<file path="src/rtl/cpu_pkg.sv">
// ---------------------------------------------------------------------------
// cpu_pkg : widths, ALU opcodes, instruction classes and state encodings
//           shared by the control unit and the datapath.  Rev 1.0
// ---------------------------------------------------------------------------
`default_nettype none

package cpu_pkg;

   localparam int DEF_DATA_WIDTH = 8;
   localparam int DEF_ADDR_BITS  = 5;

   localparam logic [3:0] OP_ADD  = 4'd0;
   localparam logic [3:0] OP_SUB  = 4'd1;
   localparam logic [3:0] OP_AND  = 4'd2;
   localparam logic [3:0] OP_OR   = 4'd3;
   localparam logic [3:0] OP_XOR  = 4'd4;
   localparam logic [3:0] OP_NOT  = 4'd5;
   localparam logic [3:0] OP_SHL  = 4'd6;
   localparam logic [3:0] OP_SHR  = 4'd7;
   localparam logic [3:0] OP_PASA = 4'd8;
   localparam logic [3:0] OP_PASB = 4'd9;
   localparam logic [3:0] OP_INC  = 4'd10;
   localparam logic [3:0] OP_DEC  = 4'd11;
   localparam logic [3:0] OP_SLT  = 4'd12;
   localparam logic [3:0] OP_NOP  = 4'd15;

   localparam logic [1:0] CLS_STD_OP = 2'd0;
   localparam logic [1:0] CLS_LOADR  = 2'd1;
   localparam logic [1:0] CLS_STORER = 2'd2;

   typedef enum logic [2:0] {
      CU_RESET  = 3'd0,
      CU_FETCH  = 3'd1,
      CU_DECODE = 3'd2,
      CU_EXEC   = 3'd3,
      CU_MEM    = 3'd4,
      CU_WB     = 3'd5
   } cu_state_t;

   typedef enum logic {
      DP_INIT = 1'b0,
      DP_RUN  = 1'b1
   } dp_state_t;

endpackage

`default_nettype wire

</file>
<file path="src/rtl/dp_alu.sv">
// ---------------------------------------------------------------------------
// dp_alu : combinational ALU, results modulo 2^DATA_WIDTH.  Rev 1.0
// ---------------------------------------------------------------------------
`default_nettype none

module dp_alu
   import cpu_pkg::*;
#(
   parameter int DATA_WIDTH = DEF_DATA_WIDTH
) (
   input  logic [DATA_WIDTH-1:0] a,
   input  logic [DATA_WIDTH-1:0] b,
   input  logic [3:0]            opcode,
   output logic [DATA_WIDTH-1:0] result
);

   always_comb begin
      result = '0;
      case (opcode)
         OP_ADD:  result = a + b;
         OP_SUB:  result = a - b;
         OP_AND:  result = a & b;
         OP_OR:   result = a | b;
         OP_XOR:  result = a ^ b;
         OP_NOT:  result = ~a;
         OP_SHL:  result = a << 1;
         OP_SHR:  result = a >> 1;
         OP_PASA: result = a;
         OP_PASB: result = b;
         OP_INC:  result = a + 1'b1;
         OP_DEC:  result = a - 1'b1;
         OP_SLT:  result = {{(DATA_WIDTH-1){1'b0}}, (a < b)};
         default: result = '0;
      endcase
   end

endmodule

`default_nettype wire

</file>
<file path="src/rtl/datapath_unit.sv">
// ---------------------------------------------------------------------------
// datapath_unit : ALU plus self-clearing data memory answering the control
//                 unit with a registered result2.  Rev 1.0
// ---------------------------------------------------------------------------
`default_nettype none

module datapath_unit
   import cpu_pkg::*;
#(
   parameter int DATA_WIDTH = DEF_DATA_WIDTH,
   parameter int ADDR_BITS  = DEF_ADDR_BITS
) (
   input  logic                  clk,
   input  logic                  rst,
   input  logic [DATA_WIDTH-1:0] operand1,
   input  logic [DATA_WIDTH-1:0] operand2,
   input  logic [DATA_WIDTH-1:0] offset,
   input  logic [3:0]            opcode,
   input  logic                  sel1,
   input  logic                  sel3,
   input  logic                  w_r,
   output logic [DATA_WIDTH-1:0] result2,
   output logic                  zero,
   output logic                  ready
);

   localparam int MEM_WORDS = 1 << ADDR_BITS;

   dp_state_t             state;
   logic [ADDR_BITS-1:0]  clr_cnt;
   logic [DATA_WIDTH-1:0] mem [MEM_WORDS];
   logic [DATA_WIDTH-1:0] alu_b;
   logic [DATA_WIDTH-1:0] alu_out;
   logic [ADDR_BITS-1:0]  addr;
   logic [DATA_WIDTH-1:0] alu_q;
   logic [DATA_WIDTH-1:0] rd_q;
   logic                  sel1_q;

   assign alu_b = sel3 ? offset : operand2;
   assign addr  = alu_out[ADDR_BITS-1:0];

   dp_alu #(
      .DATA_WIDTH (DATA_WIDTH)
   ) u_alu (
      .a      (operand1),
      .b      (alu_b),
      .opcode (opcode),
      .result (alu_out)
   );

   // The array has no reset; INIT sweeps it to zero, and rst blocks any write
   // on its own edge so an interrupted store never lands.
   always_ff @(posedge clk) begin
      if (!rst) begin
         if (state == DP_INIT) begin
            mem[clr_cnt] <= '0;
         end else if (w_r) begin
            mem[addr] <= operand2;
         end
      end
   end

   always_ff @(posedge clk) begin
      if (rst) begin
         state   <= DP_INIT;
         clr_cnt <= '0;
         ready   <= 1'b0;
         alu_q   <= '0;
         rd_q    <= '0;
         sel1_q  <= 1'b0;
         zero    <= 1'b0;
      end else begin
         case (state)
            DP_INIT: begin
               clr_cnt <= clr_cnt + 1'b1;
               if (clr_cnt == {ADDR_BITS{1'b1}}) begin
                  state <= DP_RUN;
                  ready <= 1'b1;
               end
            end
            DP_RUN: begin
               alu_q  <= alu_out;
               rd_q   <= mem[addr];
               sel1_q <= sel1;
               zero   <= (alu_out == '0);
            end
            default: state <= DP_INIT;
         endcase
      end
   end

   assign result2 = sel1_q ? alu_q : rd_q;

endmodule

`default_nettype wire

</file>
<file path="config.mk">
export PLATFORM = ihp-sg13g2
export DESIGN_NAME = datapath_unit
export DESIGN_NICKNAME = d
export VERILOG_FILES = /design/src/rtl/cpu_pkg.sv /design/src/rtl/dp_alu.sv /design/src/rtl/datapath_unit.sv
export SDC_FILE = /design/constraint.sdc
export NUM_CORES = 1
export LEC_CHECK = 0
export BUFFER_PORTS_ARGS = -buffer_cell sg13g2_buf_4
export CORE_MARGIN = 24
export CORE_UTILIZATION = 35
export DETAILED_ROUTE_END_ITERATION = 10
export MAX_ROUTING_LAYER = Metal4
export PLACE_DENSITY_LB_ADDON = 0.2
export SYNTH_ARGS = -nofsm -noshare
export SYNTH_HDL_FRONTEND = slang
export SYNTH_SLANG_ARGS = --single-unit
</file>
<file path="constraint.sdc">
create_clock -name clk -period 3.5 [get_ports clk]
set_clock_uncertainty 0.15 [all_clocks]
set_input_delay 0.175 -clock clk [delete_from_list [all_inputs] [get_ports clk]]
set_output_delay 0.175 -clock clk [all_outputs]
set_load 0.01 [all_outputs]
</file>
==> results of run 1 <==
[state kept, by name, summed over array words and instances, names as in the netlist]
name     count
alu_q        8
clr_cnt      5
mem        256
rd_q         8
ready        1
sel1_q       1
state        1
zero         1
[worst paths after layout]
kind                            from              endpoint  slack, ns  cells after the start
setup / recovery           opcode[3]  rd_q[7]$_SDFFE_PP0P_       0.61                     15
hold / removal    ready$_SDFFE_PP0P_    ready$_SDFFE_PP0P_       0.15                      2
setup reg to reg    state$_SDFF_PP0_  mem[29][1]$_DFFE_PP_       1.51                      8
hold reg to reg   ready$_SDFFE_PP0P_    ready$_SDFFE_PP0P_       0.15                      2
[power groups by stage]
stage | Combinational (mW) | Clock (mW) | Sequential [mW]
after CTS | 0.773 | 3.12 | 4.36
after detailed placement | 0.768 | 0 | 4.40
after floorplan | 0.626 | 0 | 4.40
after global routing | 0.844 | 3.24 | 4.36
final | 0.776 | 3.09 | 4.37
after global placement | 0.767 | 0 | 4.40
[cell usage in the layout (no fill, tap or decap), types with 4 or more instances in the layout]
| master | count |
|---|---|
| nor4_1 | 19 |
| nand2_2 | 9 |
| nor3_1 | 29 |
| or3_1 | 10 |
| a221oi_1 | 38 |
| or4_1 | 9 |
| buf_4 | 45 |
| nor2_1 | 58 |
| and3_2 | 4 |
| nand3b_1 | 8 |
| xnor2_1 | 19 |
| nand2b_1 | 25 |
| nand2_1 | 67 |
| tiehi | 281 |
| o21ai_1 | 66 |
| mux2_1 | 290 |
| buf_1 | 137 |
| and4_1 | 8 |
| a21o_1 | 18 |
| a22oi_1 | 23 |
| inv_1 | 16 |
| and2_2 | 4 |
| a21oi_2 | 5 |
| mux4_1 | 39 |
| nor2b_1 | 19 |
| or2_1 | 20 |
| dfrbpq_1 | 281 |
| nand3_1 | 40 |
| buf_2 | 5 |
| nor2_2 | 8 |
| buf_16 | 50 |
| and3_1 | 16 |
| and2_1 | 38 |
| a21oi_1 | 64 |
| nand4_1 | 5 |
[kinds of logic (layout without fill, tap and decap cells)]
| family | after synthesis | in the layout |
|---|---|---|
| xor gates and xnor gates | 22 | 22 |
| and+or+nand+nor | 402 | 402 |
| DFF | 281 | 281 |
| muxes | 330 | 330 |
| AOI/OAI and AO/OA | 215 | 215 |
| buffers and inverters | 205 | 259 |
| other | 1 | 281 |
[cell usage after synthesis, drive strengths merged (3+ instances only)]
cell    count  area share, %
mux2      291             18
dfrbpq    281             47
buf       189            7.9
nand2      76            2.0
a21oi      69            2.2
nor2       66            1.7
o21ai      66            2.0
and2       42            1.3
nand3      40            1.2
mux4       39            5.1
a221oi     38            1.9
nor3       30           0.95
nand2b     27           0.87
a22oi      23           0.85
nor4       22           0.93
and3       20           0.87
or2        20           0.62
a21o       19           0.83
nor2b      19           0.59
xnor2      19           0.94
inv        16           0.30
or3        10           0.43
or4         9           0.45
and4        8           0.40
nand3b      8           0.35
nand4       5           0.19
xor2        3           0.15
[area by class of cell]
| type | count | area (um2) | area share, % |
|---|---|---|---|
| Sequential cell | 281 | 13800 | 41.5 |
| Clock inverter | 1 | 5.44 | 0.0164 |
| Multi-Input combinational cell | 969 | 13200 | 39.8 |
| Inverter | 16 | 88.9 | 0.268 |
| Timing Repair Buffer | 192 | 1800 | 5.42 |
| Tie cell | 281 | 2040 | 6.15 |
| Clock buffer | 50 | 2270 | 6.84 |
[per-layer routing]
metal | up-vias | GRT usage, % | share of wire [%]
Metal1 | 5830 | - | -
Metal2 | 5266 | 15.7 | 49
Metal3 | 195 | 12.6 | 49
Metal4 | 0 | 0.105 | 2.2
Metal5 | - | - | 0
[stage by stage]
step                      instances  cell area (um2)
after floorplan                1736            31400
after global placement         1737            30800
after detailed placement       1737            30800
after CTS                      1790            33100
after global routing           1790            33100
final                          1790            33100
[critical path: cells and delay by family]
family,cells,cell delay (ns)
compound gates,5,0.65
buf+inv,4,0.78
mux,1,0.32
simple gates,5,0.94
==> reports/qor.yml, run 1 <==
worst_setup_path:
  slowest_delay_ns: 0.32
  crit_arrival_ns: 2.88
  worstPathRequired_ns: 3.49
  critPathMaxFanout: 8
  cp-start-kind: "primary input"
  worstPathCellList: "buf_4 -> nor2b_1 -> buf_1 -> buf_1 -> nand3_1 -> o21ai_1 -> a221oi_1 -> nand4_1 -> a21oi_1 -> nor2_2 -> buf_2 -> mux4_1 -> or2_1 -> a221oi_1 -> a21oi_1"
  critical-path-slowest-cell: "mux4_1"
  worstSetupEndpointType: "flip-flop"
  setup.worst_path.class: "primary input to flip-flop"
yosys:
  ys_ff_latch: 281
  netlist_instances: 1456
  synth_area_um2: 29300
  yosys.area_share.simple_pct: 12.9
  synth-seq-area-share_pct: 46.9
  synthMuxAreaShare_pct: 23.1
  synthXorXnorAreaFrac_pct: 1.09
  synth_ff_type: "dfrbpq_1"
  avgSynthCellArea_um2: 20.2
  synth_comb_area_leader: "multiplexers"
  yosys_warnings: 1
  synth_cell_types: 43
  synth_compound_area_share_pct: 7.83
timing:
  drv_slew: 0
  hold_viol: 0
  fmax_ghz: 0.346
  drv_fanout: 0
  fin_crit_ns: 2.89
  final.setup.worst_slack_ns: 0.613
  setup_violations: 0
  rsz0062_at_grt: "no"
  relSlewSlack_pct: 77.3
  min_period_over_period_pct: 82.5
  setup_tns_ns: 0
  tightest_slew_ns: 0.569
  finalHoldWorstSlack_ns: 0.151
detailed_routing:
  wl_per_cell_um: 34.2
  route.metal3.wl_um: 29900
  antenna_left: 0
  wl_metal2_um: 30000
  remaining_drc_errors: 0
  wl_metal4_um: 1320
  vias: 11300
  drt-initial-drc-count: 605
  vias_per_cell: 6.31
  routed_wl_um: 61200
  first_pass_iters: 4
floorplan:
  dieArea_um2: 114000
  initial_core_util_pct: 35.8
  taps: 0
  coreArea_um2: 82100
  die_y_um: 338
  fp.dieW_um: 338
  boundaryPins: 43
  placementRows: 75
power_and_ir_drop:
  power.switching_mw: 1.44
  power.internal_mw: 6.79
  seqPwrFrac_pct: 53.0
  clkPwrFrac_pct: 37.5
  sw_frac_of_total_pct: 17.5
  power.total_mw: 8.23
  p_per_area_nw_per_um2: 248
  p_comb_share_pct: 9.4
  vdd_drop_max_mv: 5.20
  leakagePower_nw: 3240
clocking:
  clockRootBuffer: "buf_16"
  clk_pin_slew_ns: 0.03
  cts_buffer_depth: 3
  clk_latency_ns: 0.27
  htree_levels: 3
  cts_resized: 0
  clock-sinks: 281
  hold_buffers: 2
  cts_made_buffers: 45
  postCtsSetupBuffers: 0
  tritoncts: "done"
finish:
  area_delta_synth_final_pct: 12.9
  fin_util_pct: 40.4
  nFillCells: 4938
  drive_above_1_share_pct: 7.93
  fin_nets: 1819
  diodes: 0
min_path:
  min_path_type: "flip-flop to flip-flop"
placement:
  place_congestion: 0.572
  place_ws_ns: 0.351
  post-dp-hpwl_um: 47000
  io_buffers: 42
global_routing:
  grt_pass1_vias: 12200
  grt_max_degree: 9
  grt_overflow: 0
  grt_pass1_wl_um: 91900
  grt.total_usage_pct: 9.74
  grt_antenna_before_repair: 0
run:
  cap_violations: 0
outcome:
  outcome: "completed"
Power figures use the tool's default switching activity.
==> run 2, diff against run 1 <==
==> constraint.sdc (replaced) <==
create_clock -name clk -period 2.8 [get_ports clk]
set_clock_uncertainty 0.15 [all_clocks]
set_input_delay 0.14 -clock clk [delete_from_list [all_inputs] [get_ports clk]]
set_output_delay 0.14 -clock clk [all_outputs]
set_load 0.01 [all_outputs]
==> run 2 against run 1 <==
Compared with the run above: non-clock buffer count up 44; count of clock-buffer cells in the layout did not move; sequential share of layout area decreased by 0.97 points; total power increased by 26%; critical path depth decreased by 1; first-iteration DRC count stayed put; die area did not move; sequential cell count is the same; global-route usage rose by 0.18 points; hold slack lost 0.0069 ns; utilization up 0.97 points; largest cell class unchanged.
==> reports/qor.yml, run 2 (synthesis gave the netlist of run 1 again) <==
detailed_routing:
  vias_per_cell: 6.27
  remaining_drc_errors: 0
  drt-initial-drc-count: 605
  antenna_left: 0
  first_pass_iters: 4
  wl_per_cell_um: 34.1
  routed_wl_um: 62600
  vias: 11500
global_routing:
  grt.total_usage_pct: 9.91
  grt_max_degree: 9
  grt_overflow: 0
  grt_pass1_vias: 12300
  grt_pass1_wl_um: 93500
  grt_antenna_before_repair: 0
floorplan:
  initial_core_util_pct: 35.8
  coreArea_um2: 82100
  taps: 0
  fp.dieW_um: 338
  boundaryPins: 43
  dieArea_um2: 114000
  placementRows: 75
  die_y_um: 338
power_and_ir_drop:
  vdd_drop_max_mv: 6.47
  power.total_mw: 10.3
  p_per_area_nw_per_um2: 305
  leakagePower_nw: 3210
worst_setup_path:
  crit_arrival_ns: 2.61
  critPathMaxFanout: 8
  worstSetupEndpointType: "flip-flop"
  setup.worst_path.class: "primary input to flip-flop"
  worstPathRequired_ns: 2.79
  cp-start-kind: "primary input"
timing:
  finalHoldWorstSlack_ns: 0.144
  rsz0062_at_grt: "no"
  min_period_over_period_pct: 93.6
  setup_violations: 0
  fmax_ghz: 0.382
  fin_crit_ns: 2.62
  tightest_slew_ns: 0.378
  relSlewSlack_pct: 84.9
  setup_tns_ns: 0
  drv_slew: 0
  hold_viol: 0
  drv_fanout: 0
clocking:
  cts_made_buffers: 45
  htree_levels: 3
  clk_pin_slew_ns: 0.02
  clk_latency_ns: 0.27
  tritoncts: "done"
  cts_buffer_depth: 3
  clock-sinks: 281
  clockRootBuffer: "buf_16"
finish:
  final_cell_mix: "mux2_1 (290), dfrbpq_1 (281), tiehi (281), buf_1 (132), nand2_1 (67)"
  fin_nets: 1863
  drive_above_1_share_pct: 10.5
  largest_registers: "mem: 256 flops, alu_q: 8 flops, rd_q: 8 flops"
  largest_register: "mem"
  largest_reg_flops: 256
  diodes: 0
  area_delta_synth_final_pct: 15.6
  final_common_cell: "mux2_1"
placement:
  place_congestion: 0.562
  io_buffers: 42
  post-dp-hpwl_um: 48000
outcome:
  outcome: "completed"
min_path:
  min_path_type: "flip-flop to flip-flop"
run:
  cap_violations: 0
==> run 2: cell count changes in the layout (fill, tap and decap cells not counted), moves of 5 or more <==
| cell | before | now |
|---|---|---|
| buf_4 | 45 | 56 |
| buf_1 | 137 | 132 |
| buf_8 | 3 | 25 |
| buf_2 | 5 | 21 |
==> run 2: power by group <==
part,internal [mW],total [mW],switching (mW)
clock,2.60,3.87,1.27
combinational,0.472,1.02,0.547
sequential,5.45,5.46,0.00531
==> run 2: repair_timing <==
action                                 4_1_cts  5_1_grt
hold buffers                                 2        0
setup endpoints to repair                    0        8
resized for setup                            0        2
endpoints found under the hold margin        6        0
setup buffers                                0        3
==> run 2: final cells by class <==
class	instances	area, um2
fill	4895	48100
sequential	281	13800
multi-input combinational	969	13200
timing repair buffer	236	2580
clock buffer	50	2270
tie	281	2040
inverter	16	88.9
clock inverter	1	5.44
==> run 2: worst max-delay path: stages <==
cell      delay [ns]
buf_4           0.07
buf_1           0.13
nand3b_1        0.30
and3_1          0.18
o21ai_1         0.09
nand3b_1        0.12
a221oi_1        0.27
nand2_1         0.14
buf_2           0.16
buf_1           0.21
buf_1           0.26
mux2_1          0.23
a22oi_1         0.21
a21oi_1         0.10
==> run 2: metrics by stage <==
stage	setup slack, ns	utilization, %	area, um2	std cells
floorplan	0.499	-	31400	1736
global placement	-0.167	38.5	31600	1778
detailed placement	-0.246	38.5	31600	1778
CTS	0.0976	41.3	33900	1831
global route	0.0126	41.3	33900	1834
finish	0.179	41.3	33900	1834
==> run 2: final timing paths <==
| check | start | to | slack (ns) | depth (start not counted) |
|---|---|---|---|---|
| max | opcode[3] | rd_q[7]$_SDFFE_PP0P_ | 0.18 | 14 |
| min | zero$_SDFFE_PP0P_ | zero$_SDFFE_PP0P_ | 0.14 | 2 |
| max reg2reg | state$_SDFF_PP0_ | mem[26][1]$_DFFE_PP_ | 0.71 | 7 |
| min reg2reg | zero$_SDFFE_PP0P_ | zero$_SDFFE_PP0P_ | 0.14 | 2 |
==> run 2: per-layer routing <==
layer	vias up	GRT usage, %	routed length, um	part of all wire [%]
Metal2	5411	16.6	31700	51
Metal3	183	12.5	30000	48
Metal4	0	0	899	1.4
Metal1	5914	-	-	-
Metal5	-	-	0	0
==> run 3, diff against run 2 <==
--- a/config.mk
+++ b/config.mk
@@ -6,6 +6,8 @@
 export NUM_CORES = 1
 export LEC_CHECK = 0
 export BUFFER_PORTS_ARGS = -buffer_cell sg13g2_buf_4
+export CELL_PAD_IN_SITES_DETAIL_PLACEMENT = 1
+export CELL_PAD_IN_SITES_GLOBAL_PLACEMENT = 1
 export CORE_MARGIN = 24
 export CORE_UTILIZATION = 35
 export DETAILED_ROUTE_END_ITERATION = 10
==> run 3 against run 2 <==
Compared with the run above: non-clock buffer count grew 22; cell count rose by 1.2%; register-to-register slack got worse by 0.11 ns; critical path depth up 4; hold slack worse by 0.0033 ns; sequential cell count unchanged; total power barely moved; combinational power about the same.
==> reports/qor.yml, run 3 (synthesis gave the netlist of run 1 again) <==
worst_setup_path:
  rrSetupSlack_ns: 0.60
  worstPathCellList: "buf_4 -> buf_1 -> mux2_1 -> buf_1 -> buf_1 -> nand2b_1 -> a22oi_1 -> o21ai_1 -> nor4_1 -> o21ai_1 -> buf_8 -> buf_8 -> nand2_1 -> buf_1 -> a21oi_1 -> a221oi_1 -> a221oi_1 -> a21oi_1"
  setup.worst_path.class: "primary input to flip-flop"
  worstPathRequired_ns: 2.79
  crit_arrival_ns: 2.65
  slowest_delay_ns: 0.30
  rr_startpoint: "state$_SDFF_PP0_"
  path_common_cell: "buf_1"
  critical-path-slowest-cell: "a221oi_1"
  rr_worst_depth: 7
  setup.worst_path.end: "rd_q[6]$_SDFFE_PP0P_"
  cp-start-kind: "primary input"
  r2r_end: "mem[2][3]$_DFFE_PP_"
  critPathMaxFanout: 8
  worstSetupEndpointType: "flip-flop"
  critPathLaunch: "sel3"
placement:
  io_buffers: 42
  place_congestion: 0.592
  place_ws_ns: -0.278
  post-dp-hpwl_um: 51200
global_routing:
  grt_pass1_vias: 12900
  grt_antenna_before_repair: 0
  busiest_layer: "Metal2"
  grtUsagemetal4_pct: 0.213
  grt_overflow: 0
  grt_max_degree: 9
  grt.metal3_usage_pct: 13.2
  grt_util_metal2_pct: 17.8
  grt_pass1_wl_um: 99800
  grt.total_usage_pct: 10.6
power_and_ir_drop:
  leakagePower_nw: 3060
  p_per_area_nw_per_um2: 303
  vdd_drop_max_mv: 3.63
detailed_routing:
  drt-initial-drc-count: 478
  vias: 11500
  first_pass_iters: 5
  antenna_left: 0
  routed_wl_um: 66300
  vias_per_cell: 6.17
  wl_per_cell_um: 35.7
  remaining_drc_errors: 0
timing:
  rsz0062_at_grt: "no"
  fmax_ghz: 0.376
  relSlewSlack_pct: 83.4
  setup_violations: 0
  tightest_slew_ns: 0.415
  final.setup.worst_slack_ns: 0.137
  min_period_over_period_pct: 95.1
  fin_crit_ns: 2.66
  drv_slew: 0
  drv_fanout: 0
  hold_viol: 0
  finalHoldWorstSlack_ns: 0.141
outcome:
  outcome: "completed"
min_path:
  hold_depth: 3
  holdCritStartpoint: "operand2[6]"
  min_path_type: "primary input to flip-flop"
floorplan:
  placementRows: 75
  taps: 0
  die_y_um: 338
  initial_core_util_pct: 35.8
  coreArea_um2: 82100
  fp.dieW_um: 338
  boundaryPins: 43
  dieArea_um2: 114000
finish:
  largest_reg_flops: 256
  largest_registers: "mem: 256 flops, alu_q: 8 flops, rd_q: 8 flops"
  largest_register: "mem"
  area_delta_synth_final_pct: 16.4
  fin_util_pct: 41.6
  diodes: 0
  fin_nets: 1885
  regArea_um2: 13800
  final_common_cell: "mux2_1"
  final_cell_mix: "mux2_1 (290), dfrbpq_1 (281), tiehi (281), buf_1 (146), o21ai_1 (66)"
  nFillCells: 5378
  multi_input_area_um2: 13200
  drive_above_1_share_pct: 10.9
clocking:
  clockRootBuffer: "buf_16"
  cts_buffer_depth: 3
  htree_levels: 3
  clock-sinks: 281
  clk_latency_ns: 0.27
  tritoncts: "done"
  cts_made_buffers: 45
  clk_pin_slew_ns: 0.02
run:
  cap_violations: 0
-- run 3: cell count changes in the layout (fill, tap and decap cells not counted), sizes merged --
cell / before / now
buf: 284 / 306
-- run 3: how the worst min path moves through the flow --
stage                             to  slack (ns)
5_1_grt         mem[28][6]$_DFFE_PP_        0.14
6_report        mem[28][6]$_DFFE_PP_        0.14
2_1_floorplan    sel1_q$_SDFFE_PP0P_         0.1
4_1_cts         mem[28][6]$_DFFE_PP_        0.11
3_5_place_dp      ready$_SDFFE_PP0P_        0.14
3_3_place_gp   alu_q[7]$_SDFFE_PP0P_        0.15
-- run 3: what timing repair did --
item,CTS,global route
setup endpoints to repair,0,4
gates resized for setup,0,7
setup buffers,0,2
hold buffers,2,0
endpoints found under the hold margin,2,0
-- run 3: where the power goes --
group	switching (mW)	total [mW]	internal, mW
combinational	0.560	1.04	0.481
clock	1.26	3.86	2.60
sequential	0.00513	5.46	5.45
-- run 3: area by class of cell --
class	count	share of cell area [%]
clock buffer	50	6.64
sequential	281	40.3
inverter	16	0.260
clock inverter	1	0.0159
timing repair buffer	258	8.17
multi-input combinational	969	38.6
tie	281	5.97
-- run 3: metrics by stage --
| stage | instances | area [um2] | setup TNS [ns] | power, mW |
|---|---|---|---|---|
| floorplan | 1736 | 31400 | 0 | 6.28 |
| global placement | 1801 | 31800 | -0.668 | 6.52 |
| detailed placement | 1801 | 31800 | -0.864 | 6.53 |
| CTS | 1854 | 34100 | 0 | 10.4 |
| global route | 1856 | 34100 | 0 | 10.6 |
| finish | 1856 | 34100 | 0 | 10.4 |
-- run 3: per-layer routing --
| metal | vias up | wire length (um) |
|---|---|---|
| Metal1 | 5973 | - |
| Metal3 | 111 | 31500 |
| Metal2 | 5368 | 33700 |
| Metal4 | 0 | 1160 |
| Metal5 | - | 0 |
-- run 3: critical path, delay by kind of cell --
family	cells	cell delay, ns
AO/OA/AOI/OAI	7	1.03
buffers and inverters	7	0.82
AND/OR/NAND/NOR	3	0.44
multiplexers	1	0.22
